The PDK used here is IHP SG13G2 with a modified .lib file: the timing, capacitance and power values were changed, while the .lef, .gds and wire RC files are unchanged. All results below are for the modified .lib, and differ from what the original PDK gives.

===== config.mk =====
export PLATFORM = ihp-sg13g2
export DESIGN_NAME = fetch_stage
export DESIGN_NICKNAME = d
export VERILOG_FILES = /design/src/rtl/fetch_stage.sv
export SDC_FILE = /design/constraint.sdc
export NUM_CORES = 1
export LEC_CHECK = 0
export BUFFER_PORTS_ARGS = -buffer_cell sg13g2_buf_2
export CORE_MARGIN = 18
export CORE_UTILIZATION = 50
export CTS_CLUSTER_SIZE = 4
export DETAILED_ROUTE_END_ITERATION = 10
export LIB_FILES = /design/modified/sg13g2_stdcell_typ_1p20V_25C.lib
export PLACE_DENSITY = 0.81
export SLEW_MARGIN = 40
export SYNTH_ARGS = -nofsm -noshare
export SYNTH_HDL_FRONTEND = slang
export SYNTH_SLANG_ARGS = --single-unit

===== constraint.sdc =====
create_clock -name clk -period 1 [get_ports clk]
set_input_delay 0.2 -clock clk [delete_from_list [all_inputs] [get_ports clk]]
set_output_delay 0.2 -clock clk [all_outputs]
set_load 0.02 [all_outputs]

===== src/rtl/fetch_stage.sv =====
// Instruction-fetch stage: drives the PC at a one-cycle-latency instruction memory and
// buffers returned words with their PCs in a small queue presented to decode.
module fetch_stage #(
    parameter int                ADDR_W   = 8,
    parameter int                INSTR_W  = 16,
    parameter int                DEPTH    = 2,
    parameter logic [ADDR_W-1:0] RESET_PC = '0
) (
    input  logic               clk,
    input  logic               rst,
    output logic [ADDR_W-1:0]  instr_addr,
    output logic               instr_req,
    input  logic [INSTR_W-1:0] instr,
    output logic [INSTR_W-1:0] curr_instr,
    output logic [ADDR_W-1:0]  curr_pc,
    output logic               instr_valid,
    input  logic               instr_ready,
    input  logic               redirect,
    input  logic [ADDR_W-1:0]  redirect_pc
);
    localparam int PTR_W = $clog2(DEPTH);
    localparam int CNT_W = $clog2(DEPTH + 1);

    logic [ADDR_W-1:0]  pc;
    logic [ADDR_W-1:0]  req_pc;
    logic               inflight;
    logic [ADDR_W-1:0]  pc_mem    [DEPTH];
    logic [INSTR_W-1:0] instr_mem [DEPTH];
    logic [PTR_W-1:0]   head;
    logic [PTR_W-1:0]   tail;
    logic [CNT_W-1:0]   count;
    logic               pop;
    logic               push;
    logic [CNT_W:0]     credit;

    assign instr_addr  = pc;
    assign instr_valid = !rst && (count != '0);
    assign curr_instr  = instr_mem[head];
    assign curr_pc     = pc_mem[head];
    assign pop         = instr_valid && instr_ready;
    assign push        = inflight && !redirect;

    // Slots committed once this cycle settles; a pop frees its slot for a same-cycle request.
    assign credit    = {1'b0, count} + {{CNT_W{1'b0}}, inflight} - {{CNT_W{1'b0}}, pop};
    assign instr_req = !rst && !redirect && (credit < (CNT_W+1)'(DEPTH));

    always_ff @(posedge clk) begin
        if (rst) begin
            pc       <= RESET_PC;
            req_pc   <= RESET_PC;
            inflight <= 1'b0;
            head     <= '0;
            tail     <= '0;
            count    <= '0;
            for (int i = 0; i < DEPTH; i++) begin
                pc_mem[i]    <= '0;
                instr_mem[i] <= '0;
            end
        end else if (redirect) begin
            // Flush: queued entries and the word returning now are dropped.
            pc       <= redirect_pc;
            inflight <= 1'b0;
            head     <= tail;
            count    <= '0;
        end else begin
            inflight <= instr_req;
            if (instr_req) begin
                req_pc <= pc;
                pc     <= pc + 1'b1;
            end
            if (push) begin
                pc_mem[tail]    <= req_pc;
                instr_mem[tail] <= instr;
                tail            <= tail + 1'b1;
            end
            if (pop) begin
                head <= head + 1'b1;
            end
            if (push && !pop) begin
                count <= count + 1'b1;
            end else if (pop && !push) begin
                count <= count - 1'b1;
            end
        end
    end

    queue_no_overflow: assert property (@(posedge clk) disable iff (rst)
        !(push && !pop && (count == CNT_W'(DEPTH))));

endmodule


===== ihp-sg13g2_excerpts/config.mk =====
# From ihp-sg13g2/config.mk (excerpt)
# A value set with ?= is a default, which the design's own settings replace.
export DONT_USE_CELLS += \
sg13g2_lgcp_1 \
sg13g2_sighold \
sg13g2_slgcp_1 \
sg13g2_dfrbp_2
export MIN_ROUTING_LAYER    ?= Metal2
export MAX_ROUTING_LAYER    ?= Metal5

===== ihp-sg13g2_excerpts/tech.lef =====
# From ihp-sg13g2/lef/sg13g2_tech.lef (excerpt)
LAYER Metal2
  TYPE ROUTING ;
  DIRECTION VERTICAL ;
  PITCH 0.48 ;
  WIDTH 0.20 ;
END Metal2
LAYER Metal3
  TYPE ROUTING ;
  DIRECTION HORIZONTAL ;
  PITCH 0.42 ;
  WIDTH 0.20 ;
END Metal3
LAYER Metal4
  TYPE ROUTING ;
  DIRECTION VERTICAL ;
  PITCH 0.48 ;
  WIDTH 0.20 ;
END Metal4
LAYER Metal5
  TYPE ROUTING ;
  DIRECTION HORIZONTAL ;
  PITCH 0.42 ;
  WIDTH 0.20 ;
END Metal5
# From ihp-sg13g2/lef/sg13g2_stdcell.lef (excerpt)
SITE CoreSite
  CLASS CORE ;
  SIZE 0.48 BY 3.78 ;
END CoreSite

===== ihp-sg13g2_excerpts/setRC.tcl =====
# From ihp-sg13g2/setRC.tcl (excerpt)
# Resistance in kohm and capacitance in pF, per um of wire. Final timing uses extracted values instead.
set_layer_rc -layer Metal2 -resistance 2.53519E-03 -capacitance 1.69121E-04
set_layer_rc -layer Metal3 -resistance 1.54329E-03 -capacitance 1.82832E-04
set_layer_rc -layer Metal4 -resistance 6.31424E-04 -capacitance 1.66454E-04
set_layer_rc -layer Metal5 -resistance 6.84051E-04 -capacitance 8.57431E-05
set_wire_rc -signal -resistance 2.07259E-03 -capacitance 1.73072E-04
set_wire_rc -clock -resistance 2.48603E-03 -capacitance 1.44812E-04

===== ihp-sg13g2_excerpts/modified/cells.lib =====
/* modified .lib: these are not the original PDK's values */
/* An excerpt, not the whole library; the values are the modified ones that the flow read. It holds,
   for a selection of cell families, the type with the most instances after synthesis of run 1. Some
   cells of the worst setup path after layout of run 1 are included. Delay tables are given for some
   arcs of that path, cut to the rows and columns near its slews and loads. Further tables are
   examples, with their first few index points only. Everything else is left out. */
/* /design/modified/sg13g2_stdcell_typ_1p20V_25C.lib (modified) */
library (sg13g2_stdcell_typ_1p20V_25C) {
  delay_model : table_lookup;
  capacitive_load_unit (1,pf);
  leakage_power_unit : "1pW";
  time_unit : "1ns";
  voltage_unit : "1V";
  input_threshold_pct_fall : 50;
  input_threshold_pct_rise : 50;
  nom_voltage : 1.2;
  output_threshold_pct_fall : 50;
  output_threshold_pct_rise : 50;
  slew_lower_threshold_pct_fall : 20;
  slew_lower_threshold_pct_rise : 20;
  slew_upper_threshold_pct_fall : 80;
  slew_upper_threshold_pct_rise : 80;
  power_lut_template (POWER_7x7ds1) {
    variable_1 : input_transition_time;
    variable_2 : total_output_net_capacitance;
  }
  lu_table_template (TIMING_DELAY_7x7ds1) {
    variable_1 : input_net_transition;
    variable_2 : total_output_net_capacitance;
  }
  power_lut_template (passive_POWER_7x1ds1) {
    variable_1 : input_transition_time;
  }
  cell (sg13g2_a22oi_1) {
    area : 10.8486;
    cell_leakage_power : 222.184;
    pin (Y) {
      direction : "output";
      function : "!((A1*A2)+(B1*B2))";
      max_capacitance : 0.3;
      timing () {
        related_pin : "A1";
        timing_sense : negative_unate;
        timing_type : combinational;
        cell_rise (TIMING_DELAY_7x7ds1) {
          index_1 ("0.0186, 0.0966, 0.174");
          index_2 ("0.001, 0.0234");
          values ( \
            "0.0346082, 0.118752", \
            "0.0524979, 0.140068", \
            "0.0631363, 0.157811" \
          );
        }
      }
      internal_power () {
        related_pin : "B2";
        rise_power (POWER_7x7ds1) {
          index_1 ("0.0186, 0.0966, 0.174");
          index_2 ("0.001, 0.0234, 0.039");
          values ( \
            "0.00261978, 0.00286716, 0.00285522", \
            "0.00235169, 0.00263824, 0.00269941", \
            "0.00240475, 0.00261859, 0.00260995" \
          );
        }
      }
    }
    pin (A1) {
      direction : "input";
      capacitance : 0.00462438;
    }
    pin (A2) {
      direction : "input";
      capacitance : 0.00461258;
    }
    pin (B1) {
      direction : "input";
      capacitance : 0.00452643;
    }
    pin (B2) {
      direction : "input";
      capacitance : 0.00449293;
    }
  }
  cell (sg13g2_and2_1) {
    area : 9.072;
    cell_leakage_power : 145.867;
    pin (X) {
      direction : "output";
      function : "(A*B)";
      max_capacitance : 0.3;
      timing () {
        related_pin : "A";
        timing_sense : positive_unate;
        timing_type : combinational;
        cell_rise (TIMING_DELAY_7x7ds1) {
          index_1 ("0.0186, 0.0966");
          index_2 ("0.001, 0.0234, 0.039");
          values ( \
            "0.0609937, 0.124275, 0.164482", \
            "0.0906082, 0.154785, 0.194922" \
          );
        }
      }
    }
    pin (A) {
      direction : "input";
      capacitance : 0.00340703;
    }
    pin (B) {
      direction : "input";
      capacitance : 0.0033984;
    }
  }
  cell (sg13g2_buf_1) {
    area : 7.2576;
    cell_leakage_power : 182.023;
    pin (X) {
      direction : "output";
      function : "A";
      max_capacitance : 0.3;
    }
    pin (A) {
      direction : "input";
      capacitance : 0.00298767;
    }
  }
  cell (sg13g2_buf_2) {
    area : 9.072;
    pin (X) {
      direction : "output";
      function : "A";
      max_capacitance : 0.6;
      timing () {
        related_pin : "A";
        timing_sense : positive_unate;
        timing_type : combinational;
        cell_fall (TIMING_DELAY_7x7ds1) {
          index_1 ("0.0186, 0.0966");
          index_2 ("0.001, 0.0468");
          values ( \
            "0.0488382, 0.0980544", \
            "0.077863, 0.128119" \
          );
        }
      }
    }
    pin (A) {
      direction : "input";
      capacitance : 0.00345742;
    }
  }
  cell (sg13g2_dfrbpq_1) {
    area : 48.9888;
    cell_leakage_power : 571.778;
    pin (Q) {
      direction : "output";
      function : "IQ";
      max_capacitance : 0.3;
    }
    pin (CLK) {
      direction : "input";
      capacitance : 0.00420991;
      internal_power () {
        rise_power (passive_POWER_7x1ds1) {
          index_1 ("0.0186, 0.0966, 0.174");
          values ( \
            "0.0058548, 0.00565007, 0.00566406" \
          );
        }
      }
    }
    pin (D) {
      direction : "input";
      capacitance : 0.00215782;
    }
    pin (RESET_B) {
      direction : "input";
      capacitance : 0.00773172;
    }
    ff (IQ,IQN) {
      clear : "RESET_B'";
      clocked_on : "CLK";
      next_state : "D";
    }
  }
  cell (sg13g2_dfrbpq_2) {
    area : 50.8032;
    pin (Q) {
      direction : "output";
      function : "IQ";
      max_capacitance : 0.6;
      timing () {
        related_pin : "CLK";
        timing_sense : non_unate;
        timing_type : rising_edge;
        cell_fall (TIMING_DELAY_7x7ds1) {
          index_1 ("0.0186, 0.0966");
          index_2 ("0.001, 0.0468");
          values ( \
            "0.170132, 0.233752", \
            "0.20846, 0.272007" \
          );
        }
      }
    }
    pin (CLK) {
      direction : "input";
      capacitance : 0.00422417;
    }
    pin (D) {
      direction : "input";
      capacitance : 0.00216339;
    }
    pin (RESET_B) {
      direction : "input";
      capacitance : 0.00779869;
    }
    ff (IQ,IQN) {
      clear : "RESET_B'";
      clocked_on : "CLK";
      next_state : "D";
    }
  }
  cell (sg13g2_inv_1) {
    area : 5.4432;
    cell_leakage_power : 67.4134;
    pin (Y) {
      direction : "output";
      function : "!(A)";
      max_capacitance : 0.3;
    }
    pin (A) {
      direction : "input";
      capacitance : 0.00407178;
    }
  }
  cell (sg13g2_inv_2) {
    area : 7.2576;
    pin (Y) {
      direction : "output";
      function : "!(A)";
      max_capacitance : 0.6;
      timing () {
        related_pin : "A";
        timing_sense : negative_unate;
        timing_type : combinational;
        cell_rise (TIMING_DELAY_7x7ds1) {
          index_1 ("0.0186, 0.0966, 0.174");
          index_2 ("0.001, 0.0468, 0.078");
          values ( \
            "0.0103714, 0.0488952, 0.0739784", \
            "0.0195248, 0.0734953, 0.0995843", \
            "0.0239694, 0.0928609, 0.122081" \
          );
        }
      }
    }
    pin (A) {
      direction : "input";
      capacitance : 0.00805833;
    }
  }
  cell (sg13g2_mux2_1) {
    area : 18.144;
    cell_leakage_power : 275.9;
    pin (X) {
      direction : "output";
      function : "(!S*A0)+(S*A1)";
      max_capacitance : 0.3;
      timing () {
        related_pin : "A0";
        timing_sense : positive_unate;
        timing_type : combinational;
        cell_rise (TIMING_DELAY_7x7ds1) {
          index_1 ("0.0186, 0.0966, 0.174");
          index_2 ("0.001, 0.0234");
          values ( \
            "0.0474351, 0.0898365", \
            "0.068758, 0.111359", \
            "0.083268, 0.126405" \
          );
        }
      }
      internal_power () {
        related_pin : "S";
        rise_power (POWER_7x7ds1) {
          index_1 ("0.0186, 0.0966");
          index_2 ("0.001, 0.0234");
          values ( \
            "0.00571837, 0.00595814", \
            "0.00566082, 0.00588844" \
          );
        }
      }
    }
    pin (A0) {
      direction : "input";
      capacitance : 0.00386496;
    }
    pin (A1) {
      direction : "input";
      capacitance : 0.00400961;
    }
    pin (S) {
      direction : "input";
      capacitance : 0.00701993;
    }
  }
  cell (sg13g2_nand3_1) {
    area : 9.072;
    pin (Y) {
      direction : "output";
      function : "!(A*B*C)";
      max_capacitance : 0.3;
      timing () {
        related_pin : "A";
        timing_sense : negative_unate;
        timing_type : combinational;
        cell_fall (TIMING_DELAY_7x7ds1) {
          index_1 ("0.0186, 0.0966, 0.174");
          index_2 ("0.001, 0.0234");
          values ( \
            "0.0461261, 0.189255", \
            "0.0728916, 0.227935", \
            "0.0899149, 0.264945" \
          );
        }
      }
    }
    pin (A) {
      direction : "input";
      capacitance : 0.00302376;
    }
    pin (B) {
      direction : "input";
      capacitance : 0.00315996;
    }
    pin (C) {
      direction : "input";
      capacitance : 0.00312813;
    }
  }
  cell (sg13g2_nand4_1) {
    area : 10.8864;
    cell_leakage_power : 143.768;
    pin (Y) {
      direction : "output";
      function : "!(A*B*C*D)";
      max_capacitance : 0.3;
    }
    pin (A) {
      direction : "input";
      capacitance : 0.00301458;
    }
    pin (B) {
      direction : "input";
      capacitance : 0.00316086;
    }
    pin (C) {
      direction : "input";
      capacitance : 0.00318052;
    }
    pin (D) {
      direction : "input";
      capacitance : 0.00314931;
    }
  }
  cell (sg13g2_nor2b_1) {
    area : 9.072;
    cell_leakage_power : 149.797;
    pin (Y) {
      direction : "output";
      function : "!(A+!B_N)";
      max_capacitance : 0.3;
      timing () {
        related_pin : "B_N";
        timing_sense : positive_unate;
        timing_type : combinational;
        cell_fall (TIMING_DELAY_7x7ds1) {
          index_1 ("0.0186, 0.0966");
          index_2 ("0.001, 0.0234");
          values ( \
            "0.0359465, 0.0688806", \
            "0.0563175, 0.0899719" \
          );
        }
      }
    }
    pin (A) {
      direction : "input";
      capacitance : 0.00298195;
    }
    pin (B_N) {
      direction : "input";
      capacitance : 0.00231125;
    }
  }
  cell (sg13g2_o21ai_1) {
    area : 9.072;
    cell_leakage_power : 170.964;
    pin (Y) {
      direction : "output";
      function : "!((A1+A2)*B1)";
      max_capacitance : 0.3;
      timing () {
        related_pin : "A2";
        timing_sense : negative_unate;
        timing_type : combinational;
        cell_rise (TIMING_DELAY_7x7ds1) {
          index_1 ("0.0186, 0.0966");
          index_2 ("0.001, 0.0234");
          values ( \
            "0.0479567, 0.177418", \
            "0.0720759, 0.206633" \
          );
        }
      }
    }
    pin (A1) {
      direction : "input";
      capacitance : 0.00354013;
    }
    pin (A2) {
      direction : "input";
      capacitance : 0.00350763;
    }
    pin (B1) {
      direction : "input";
      capacitance : 0.00337011;
    }
  }
  cell (sg13g2_or2_1) {
    area : 9.072;
    cell_leakage_power : 103.406;
    pin (X) {
      direction : "output";
      function : "(A+B)";
      max_capacitance : 0.3;
      timing () {
        related_pin : "A";
        timing_sense : positive_unate;
        timing_type : combinational;
        cell_rise (TIMING_DELAY_7x7ds1) {
          index_1 ("0.0186, 0.0966, 0.174");
          index_2 ("0.001, 0.0234, 0.039");
          values ( \
            "0.0428387, 0.0929792, 0.125988", \
            "0.0710831, 0.121621, 0.154671", \
            "0.0892977, 0.140497, 0.173515" \
          );
        }
      }
    }
    pin (A) {
      direction : "input";
      capacitance : 0.00269094;
    }
    pin (B) {
      direction : "input";
      capacitance : 0.00250386;
    }
  }
  cell (sg13g2_tiehi) {
    area : 7.2576;
    cell_leakage_power : 51.0982;
    pin (L_HI) {
      direction : "output";
      function : "1";
    }
  }
  cell (sg13g2_xnor2_1) {
    area : 14.5152;
    cell_leakage_power : 185.029;
    pin (Y) {
      direction : "output";
      function : "!(A^B)";
      max_capacitance : 0.3;
      timing () {
        related_pin : "A";
        timing_sense : non_unate;
        timing_type : combinational;
        cell_rise (TIMING_DELAY_7x7ds1) {
          index_1 ("0.0186, 0.0966");
          index_2 ("0.001, 0.0234, 0.039");
          values ( \
            "0.0516763, 0.177094, 0.26253", \
            "0.0778409, 0.207654, 0.293435" \
          );
        }
      }
    }
    pin (A) {
      direction : "input";
      capacitance : 0.00697102;
    }
    pin (B) {
      direction : "input";
      capacitance : 0.0063095;
    }
  }
}

(results with the modified .lib)
Cells and area after synthesis of run 1, for the excerpt's cell types
{ "synth_cells_by_type": {"columns": ["cell", "count", "total_area_um2"], "rows": [
  ["dfrbpq_1", 70, 3429.2],
  ["mux2_1", 57, 1034.2],
  ["inv_1", 32, 174.2],
  ["nor2b_1", 28, 254.0],
  ["a22oi_1", 24, 260.4],
  ["and2_1", 12, 108.9],
  ["buf_1", 11, 79.8],
  ["o21ai_1", 10, 90.7],
  ["xnor2_1", 4, 58.1],
  ["nand4_1", 4, 43.5],
  ["buf_2", 4, 36.3],
  ["nand3_1", 3, 27.2],
  ["or2_1", 1, 9.1],
  ["tiehi", 1, 7.3],
  ["other types (12)", 35, 352.0],
  ["total", 296, 5964.8]
]} }

Cell delays on the worst setup path of the routed design of run 1
With extracted wires. A load is pins plus wire; the timer also models wire resistance, so a delay can differ from the table's value at that load.
{ "layout_path_start": {"path_type": "register to output", "launch_clk_at_ns": 0.2915} }
{ "layout_path_arcs": {"columns": ["cell", "pins", "edge_in_out", "wire_delay_in_ns", "in_slew_ns", "output_load_pF", "arc_delay_ns", "t_out_ns"], "rows": [
  ["dfrbpq_2", "CLK to Q", "rise to fall", 0.0000, 0.0280, 0.0270, 0.2106, 0.5021],
  ["nor2b_1", "B_N to Y", "fall to fall", 0.0006, 0.0550, 0.0074, 0.0549, 0.5576],
  ["o21ai_1", "A2 to Y", "fall to rise", 0.0001, 0.0221, 0.0072, 0.0850, 0.6427],
  ["nand3_1", "A to Y", "rise to fall", 0.0001, 0.0874, 0.0051, 0.0980, 0.7407],
  ["buf_2", "A to X", "fall to fall", 0.0000, 0.0787, 0.0191, 0.0908, 0.8315],
  ["inv_2", "A to Y", "fall to rise", 0.0005, 0.0340, 0.0138, 0.0237, 0.8557],
  ["buf_8", "A to X", "rise to rise", 0.0002, 0.0213, 0.0257, 0.0533, 0.9092]
]} }
{ "layout_capture": {"arrival_time_ns": 0.9098, "t_required_ns": 0.8000, "slack_ns": -0.1098} }

(results with the modified .lib)
==> out/qor.yml, run 1 <==
timing:
  drv_fanout: 1
  finalHoldWorstSlack_ns: 0.0411
  drv_slew: 0
  final_hold_viol_count: 0
  min_period_over_period_pct: 111
  tns_ns: -1.37
  period_needed_ns: 1.11
  slew_headroom_pct: 90.1
  clock_skew_ns: 0.00232
  rsz0062_at_grt: "true"
  worst_pin_slew_ns: 0.247
  worst_slack_ns: -0.110
  max_freq_mhz: 901
  report.final.setup_viol: 29
grt:
  grt_max_degree: 17
  antenna_found_initial: 0
  grtUsageTotal_pct: 7.39
  grt-ovfl-total: 0
  grt_pass1_vias: 2710
  grt_pass1_wl_mm: 17.5
setup_path:
  worst_ep_arrival_time_ns: 0.91
  rrSetupSlack_ns: -0.03
  rr_endpoint: "req_pc[3]"
  required_ns: 0.80
  end_kind: "primary output"
  path_max_fanout: 5
  max_stage_delay_ns: 0.21
  ff2ff_path_depth: 9
  worstSetupPathType: "reg -> out"
  rr_startpoint: "inflight"
  crit_slowest_cell: "dfrbpq_2"
  cp_cell_sequence: "nor2b_1 -> o21ai_1 -> nand3_1 -> buf_2 -> inv_2 -> buf_8"
  critPathLaunchType: "flop"
clock_network:
  worstSkewPairLatency_ns: 0.29
  clock_sinks: 70
  cts_tree: "built"
  cts_max_path_buffers: 2
  cts_buffers: 17
  hold_buffers: 0
  h-tree-depth: 4
  clk_pin_slew_worst_paths_ns: 0.03
  clockRootBuffer: "buf_4"
placed_design:
  pre_cts_ws_ns: -0.00328
  placed_area_sq_mm: 0.00727
  dp.final_hpwl_mm: 8.21
  numPortBuffers: 61
  gp_congestion: 0.524
logic_synthesis:
  syn_area_sq_mm: 0.00597
  synthMostInstantiatedCell: "dfrbpq_1"
  synth_seq_cells: 70
  yosysUniqueCellTypes: 26
  synth_area_per_cell_sq_um: 20.2
  synth_top_area_cell: "dfrbpq_1"
  yosysSeqAreaShare_pct: 57.5
  synthDominantCellAreaShare_pct: 57.5
  ys.flop_type: "dfrbpq_1"
  synth_area_leaders: "dfrbpq_1, mux2_1, a22oi_1, nor2b_1, inv_1"
  synth_warnings: 1
  synth_top_cells_by_count: "dfrbpq_1, mux2_1, inv_1, nor2b_1, a22oi_1"
  postSynthCellCount: 296
layout:
  finalInstanceArea_sq_mm: 0.00799
  multi_input_area_sq_mm: 0.00223
  diodes: 0
  seqCellArea_sq_mm: 0.00343
  area_growth_pct: 34.0
  fin_nets: 502
  drive_above_1_share_pct: 22.2
  nFillCells: 538
route:
  dr.pass1.iters: 4
  drt-total-wl_mm: 11.0
  antenna_left: 0
  vias: 2539
  post_drt_wl_per_cell_microns: 22.8
  drc: 0
  first_iter_violations: 145
  vias_per_cell: 5.27
power_and_ir_drop:
  ir_drop_uv: 7400
  power.static_leakage_nw: 292
  power_density_mw_per_mm2: 554
  finalPower_mw: 4.42
min_path:
  min-delay-start: "redirect_pc[7]"
  hp-class: "in -> reg"
  hold_end: "instr_addr[7]"
  hold-path-cell-count: 3
outcome:
  status: "finished, violations left"
  violations: "max-fanout violations, negative setup slack"
die:
  dieArea_sq_mm: 0.0211
  tapCellCount: 0
  io_pins: 62
  initial_core_util_pct: 51.7
  fp.dieW_microns: 145
  row_count: 28
  coreArea_sq_mm: 0.0115
  die_h_microns: 145
job:
  cap_violations: 0
-- placed cells by master, fill, tap and decap left out --
master and count:
nor3_1 3, nand3_1 3, buf_1 23, nor2b_1 28, nand4_1 4, buf_4 7, dfrbpq_2 2, buf_2 60
nor2_1 9, or2_1 1, xor2_1 4, a22oi_1 24, buf_8 33, and4_1 1, a21oi_1 8, and3_2 1
and3_1 3, inv_1 41, nand2_1 2, mux2_1 54, o21ai_1 10, nor4_1 1, nand2b_1 1, xnor2_1 4
a221oi_1 1, mux2_2 3, tiehi 70, dfrbpq_1 68, inv_2 1, and2_1 12
-- worst max path at each step --
stage                     start             to  slack, ns  cells past startpoint
floorplan              inflight      req_pc[0]       0.05                      6
global placement    instr_ready  instr_addr[3]       0.05                      7
detailed placement  instr_ready  instr_addr[3]     -0.003                      7
CTS                    inflight      instr_req      -0.13                      6
global route           inflight      instr_req      -0.19                      6
finish                 inflight      instr_req      -0.11                      6
-- metal layers --
layer | GRT usage [%] | routed length (microns) | vias to the layer above
Metal5 | 0 | 0 | -
Metal4 | 0.262 | 359 | 0
Metal3 | 11.2 | 4680 | 53
Metal2 | 19.1 | 5930 | 1121
Metal1 | - | - | 1365
-- registers in the layout (all words and copies together), names as in the netlist, named ones only --
register / flops
pc_mem: 16
instr_addr: 8
count: 2
inflight: 1
instr_mem: 32
tail: 1
req_pc: 8
head: 1
-- what timing repair did --
item	in CTS	in global routing
setup endpoints to repair	25	41
gates resized for setup	19	20
setup buffers	6	6
pin swaps	6	2
-- where the power goes --
group / internal (mW) / switching, mW / total [mW]
registers: 2.06 / 0.0350 / 2.09
logic: 0.139 / 0.248 / 0.387
clock network: 0.939 / 1.01 / 1.95
-- layout make-up --
class	count	area share, %
Tie cell	70	6.36
Inverter	32	2.20
Sequential cell	70	43.0
Clock buffer	17	4.90
Multi-Input combinational cell	177	27.9
Clock inverter	10	0.681
Timing Repair Buffer	106	15.0
-- worst max-delay path: cells and delay by family (launching register included) --
family | cells | cell delay, ns
compound gates | 1 | 0.08
buf+inv | 3 | 0.16
flops | 1 | 0.21
simple gates | 2 | 0.15
-- stage by stage --
step                      instances  util, %
after floorplan                 365        -
after global placement          448     63.0
after detailed placement        448     63.0
after CTS                       481     68.2
after global routing            482     69.3
final                           482     69.3
-- cell families after synthesis --
| kind of cell | after synthesis | synth area share, % |
|---|---|---|
| AND/OR/NAND/NOR | 69 | 10.6 |
| other | 1 | 0.122 |
| buffers and inverters | 48 | 5.11 |
| flip-flops | 70 | 57.5 |
| XOR/XNOR | 8 | 1.95 |
| AO/OA/AOI/OAI | 43 | 7.35 |
| multiplexers | 57 | 17.3 |
Power figures use the tool's default switching activity.
==> run 2: changes to the inputs <==
--- a/config.mk
+++ b/config.mk
@@ -7,11 +7,11 @@
 export LEC_CHECK = 0
 export BUFFER_PORTS_ARGS = -buffer_cell sg13g2_buf_2
 export CORE_MARGIN = 18
-export CORE_UTILIZATION = 50
+export CORE_UTILIZATION = 57
 export CTS_CLUSTER_SIZE = 4
 export DETAILED_ROUTE_END_ITERATION = 10
 export LIB_FILES = /design/modified/sg13g2_stdcell_typ_1p20V_25C.lib
-export PLACE_DENSITY = 0.81
+export PLACE_DENSITY = 0.87
 export SLEW_MARGIN = 40
 export SYNTH_ARGS = -nofsm -noshare
 export SYNTH_HDL_FRONTEND = slang
==> constraint.sdc (replaced) <==
create_clock -name clk -period 1.3 [get_ports clk]
set_input_delay 0.26 -clock clk [delete_from_list [all_inputs] [get_ports clk]]
set_output_delay 0.26 -clock clk [all_outputs]
set_load 0.02 [all_outputs]
(results with the modified .lib)
==> out/qor.yml, run 2 (synthesis results as in run 1) <==
outcome:
  status: "finished, violations left"  # unchanged
  violations: "max-fanout violations"  # was max-fanout violations, negative setup slack
layout:
  final_cell_mix: "tiehi, dfrbpq_1, buf_2"  # unchanged
  diodes: 0  # unchanged
  layoutNonFillerInstCount: 462  # was 482
  nFillCells: 423  # was 538
  fin_util_pct: 75.3  # was 69.3%
  largest_reg_flops: 32  # unchanged
  finalInstanceArea_sq_mm: 0.00753  # was 0.00799 sq mm
  fin_nets: 482  # was 502
  final_common_cell: "tiehi"  # unchanged
  drive_above_1_share_pct: 18.2  # was 22.2%
  area_growth_pct: 26.2  # was 34.0%
  max_flop_register: "instr_mem"  # unchanged
  reg.largest.list: "instr_mem: 32 flops, pc_mem: 16 flops"  # unchanged
job:
  cap_violations: 0  # unchanged
grt:
  grt-ovfl-total: 0  # unchanged
  grt_max_degree: 17  # unchanged
  grt_pass1_wl_mm: 16.9  # was 17.5 mm
  grtUsageTotal_pct: 7.91  # was 7.39%
  antenna_found_initial: 0  # unchanged
  grt_pass1_vias: 2646  # was 2710
setup_path:
  critPathLaunchType: "flop"  # unchanged
  rrSetupSlack_ns: 0.30  # was -0.03 ns
  path_max_fanout: 8  # was 5
  worstSetupPathType: "reg -> out"  # unchanged
  ff2ff_path_depth: 6  # was 9
  required_ns: 1.04  # was 0.80 ns
  rr_endpoint: "instr_addr[3]"  # was req_pc[3]
  worst_ep_arrival_time_ns: 0.93  # was 0.91 ns
  end_kind: "primary output"  # unchanged
  rr_startpoint: "inflight"  # unchanged
min_path:
  hold_end: "instr_addr[7]"  # unchanged
  hold-path-cell-count: 3  # unchanged
  min-delay-start: "redirect_pc[7]"  # unchanged
  hp-class: "in -> reg"  # unchanged
route:
  routed.top_layer: "Metal4"  # unchanged
  wl_metal4_microns: 157  # was 359 microns
  first_iter_violations: 150  # was 145
  drc: 0  # unchanged
  dr.pass1.iters: 4  # unchanged
  vias: 2451  # was 2539
  drt-total-wl_mm: 10.4  # was 11.0 mm
  vias_per_cell: 5.31  # was 5.27
  antenna_left: 0  # unchanged
  dr_wl_metal3_mm: 4.59  # was 4.68 mm
  wl_metal2_mm: 5.65  # was 5.93 mm
  post_drt_wl_per_cell_microns: 22.5  # was 22.8 microns
placed_design:
  placed_cells: 434  # was 448
  numPortBuffers: 61  # unchanged
  dp.final_hpwl_mm: 8.14  # was 8.21 mm
  placed_area_sq_mm: 0.00707  # was 0.00727 sq mm
  gp_congestion: 0.523  # was 0.524
timing:
  period_needed_ns: 1.19
  worst_pin_slew_ns: 0.255  # was 0.247 ns
  drv_fanout: 1  # unchanged
  tns_ns: 0  # was -1.37 ns
  drv_slew: 0  # unchanged
  min_period_over_period_pct: 91.9
  rsz0062_at_grt: "false"  # was true
  clock_skew_ns: 0.00410  # was 0.00232 ns
  report.final.setup_viol: 0  # was 29
  max_freq_mhz: 837
  final_hold_viol_count: 0  # unchanged
  slew_headroom_pct: 89.8  # was 90.1%
power_and_ir_drop:
  p_comb_share_pct: 7.5  # was 8.8%
  p_sw_share_pct: 29.1  # was 29.2%
  power_density_mw_per_mm2: 446  # was 554 mW/mm^2
  power_frac_seq_pct: 48.1  # was 47.2%
  p_int_mw: 2.38  # was 3.13 mW
  p_switching_mw: 0.976  # was 1.29 mW
  power.static_leakage_nw: 214  # was 292 nW
  power_frac_clock_pct: 44.4  # was 44.0%
  ir_drop_uv: 4710  # was 7400 uV
die:
  row_count: 26  # was 28
  tapCellCount: 0  # unchanged
  initial_core_util_pct: 59.7  # was 51.7%
  io_pins: 62  # unchanged
  coreArea_sq_mm: 0.0100  # was 0.0115 sq mm
  die_h_microns: 138  # was 145 microns
  fp.dieW_microns: 138  # was 145 microns
  dieArea_sq_mm: 0.0191  # was 0.0211 sq mm
clock_network:
  clockRootBuffer: "buf_4"  # unchanged
  h-tree-depth: 4  # unchanged
  clk_pin_slew_worst_paths_ns: 0.03  # about the same
  cts_buffers: 17  # unchanged
  cts_tree: "built"  # unchanged
  cts_max_path_buffers: 2  # unchanged
  worstSkewPairLatency_ns: 0.29  # about the same
  clock_sinks: 70  # unchanged
==> run 2: cell count changes in the layout (fill, tap and decap cells not counted) <==
cell | before | now
buf_8 | 33 | 16
buf_4 | 7 | 1
buf_2 | 60 | 65
mux2_1 | 54 | 57
mux2_2 | 3 | 0
buf_1 | 23 | 21
dfrbpq_1 | 68 | 69
dfrbpq_2 | 2 | 1
inv_1 | 41 | 42
inv_2 | 1 | 0
==> run 2: per-layer routing <==
layer | global-route usage, % | vias up
Metal3 | 12.1 | 23
Metal4 | 0 | 0
Metal2 | 20.6 | 1101
Metal1 | - | 1327
Metal5 | 0 | -
==> run 2: cell type report <==
class / instances / area [sq um] / area share, %
clock buffer: 17 / 392 / 5.21
multi-input combinational: 177 / 2220 / 29.6
clock inverter: 10 / 54.4 / 0.723
timing repair buffer: 86 / 742 / 9.86
sequential: 70 / 3430 / 45.6
tie: 70 / 508 / 6.75
inverter: 32 / 174 / 2.31
==> run 2: how the worst max path moves through the flow <==
stage | startpoint | to | cells past startpoint
final | flop | curr_instr[7] | 3
after global routing | inflight | instr_req | 6
after CTS | inflight | instr_req | 6
after detailed placement | instr_ready | req_pc[4] | 7
after global placement | rst | req_pc[7] | 6
after floorplan | instr_ready | instr_req | 5
==> run 2: repair_timing <==
action | 4_1_cts | 5_1_grt
endpoints found under the setup margin | 1 | 1
hold endpoints to repair | 0 | 0
setup buffers | 1 | 0
pin swaps | 1 | 0
gates resized for setup | 0 | 1
hold buffers | 0 | 0
==> run 2: worst max-delay path: stages, from the launching register on <==
cell and delay [ns]:
dfrbpq_1 0.20, buf_1 0.23, mux2_1 0.14, buf_2 0.08
==> run 2: power by group through the flow <==
stage                     Combinational, mW  Sequential, mW  Clock [mW]
final                                 0.251            1.62        1.49
after global routing                  0.279            1.62        1.61
after CTS                             0.248            1.62        1.52
after detailed placement              0.246            1.63           0
after global placement                0.240            1.63           0
after floorplan                       0.151            1.63           0
==> run 2: metrics by stage <==
stage | hold slack [ns] | worst slack, ns | total power, mW
finish | 0.105 | 0.106 | 3.36
global route | 0.0802 | 0.00984 | 3.51
CTS | 0.0920 | 0.0631 | 3.38
detailed placement | 0.279 | 0.148 | 1.88
global placement | 0.277 | 0.175 | 1.87
floorplan | 0.269 | 0.288 | 1.78
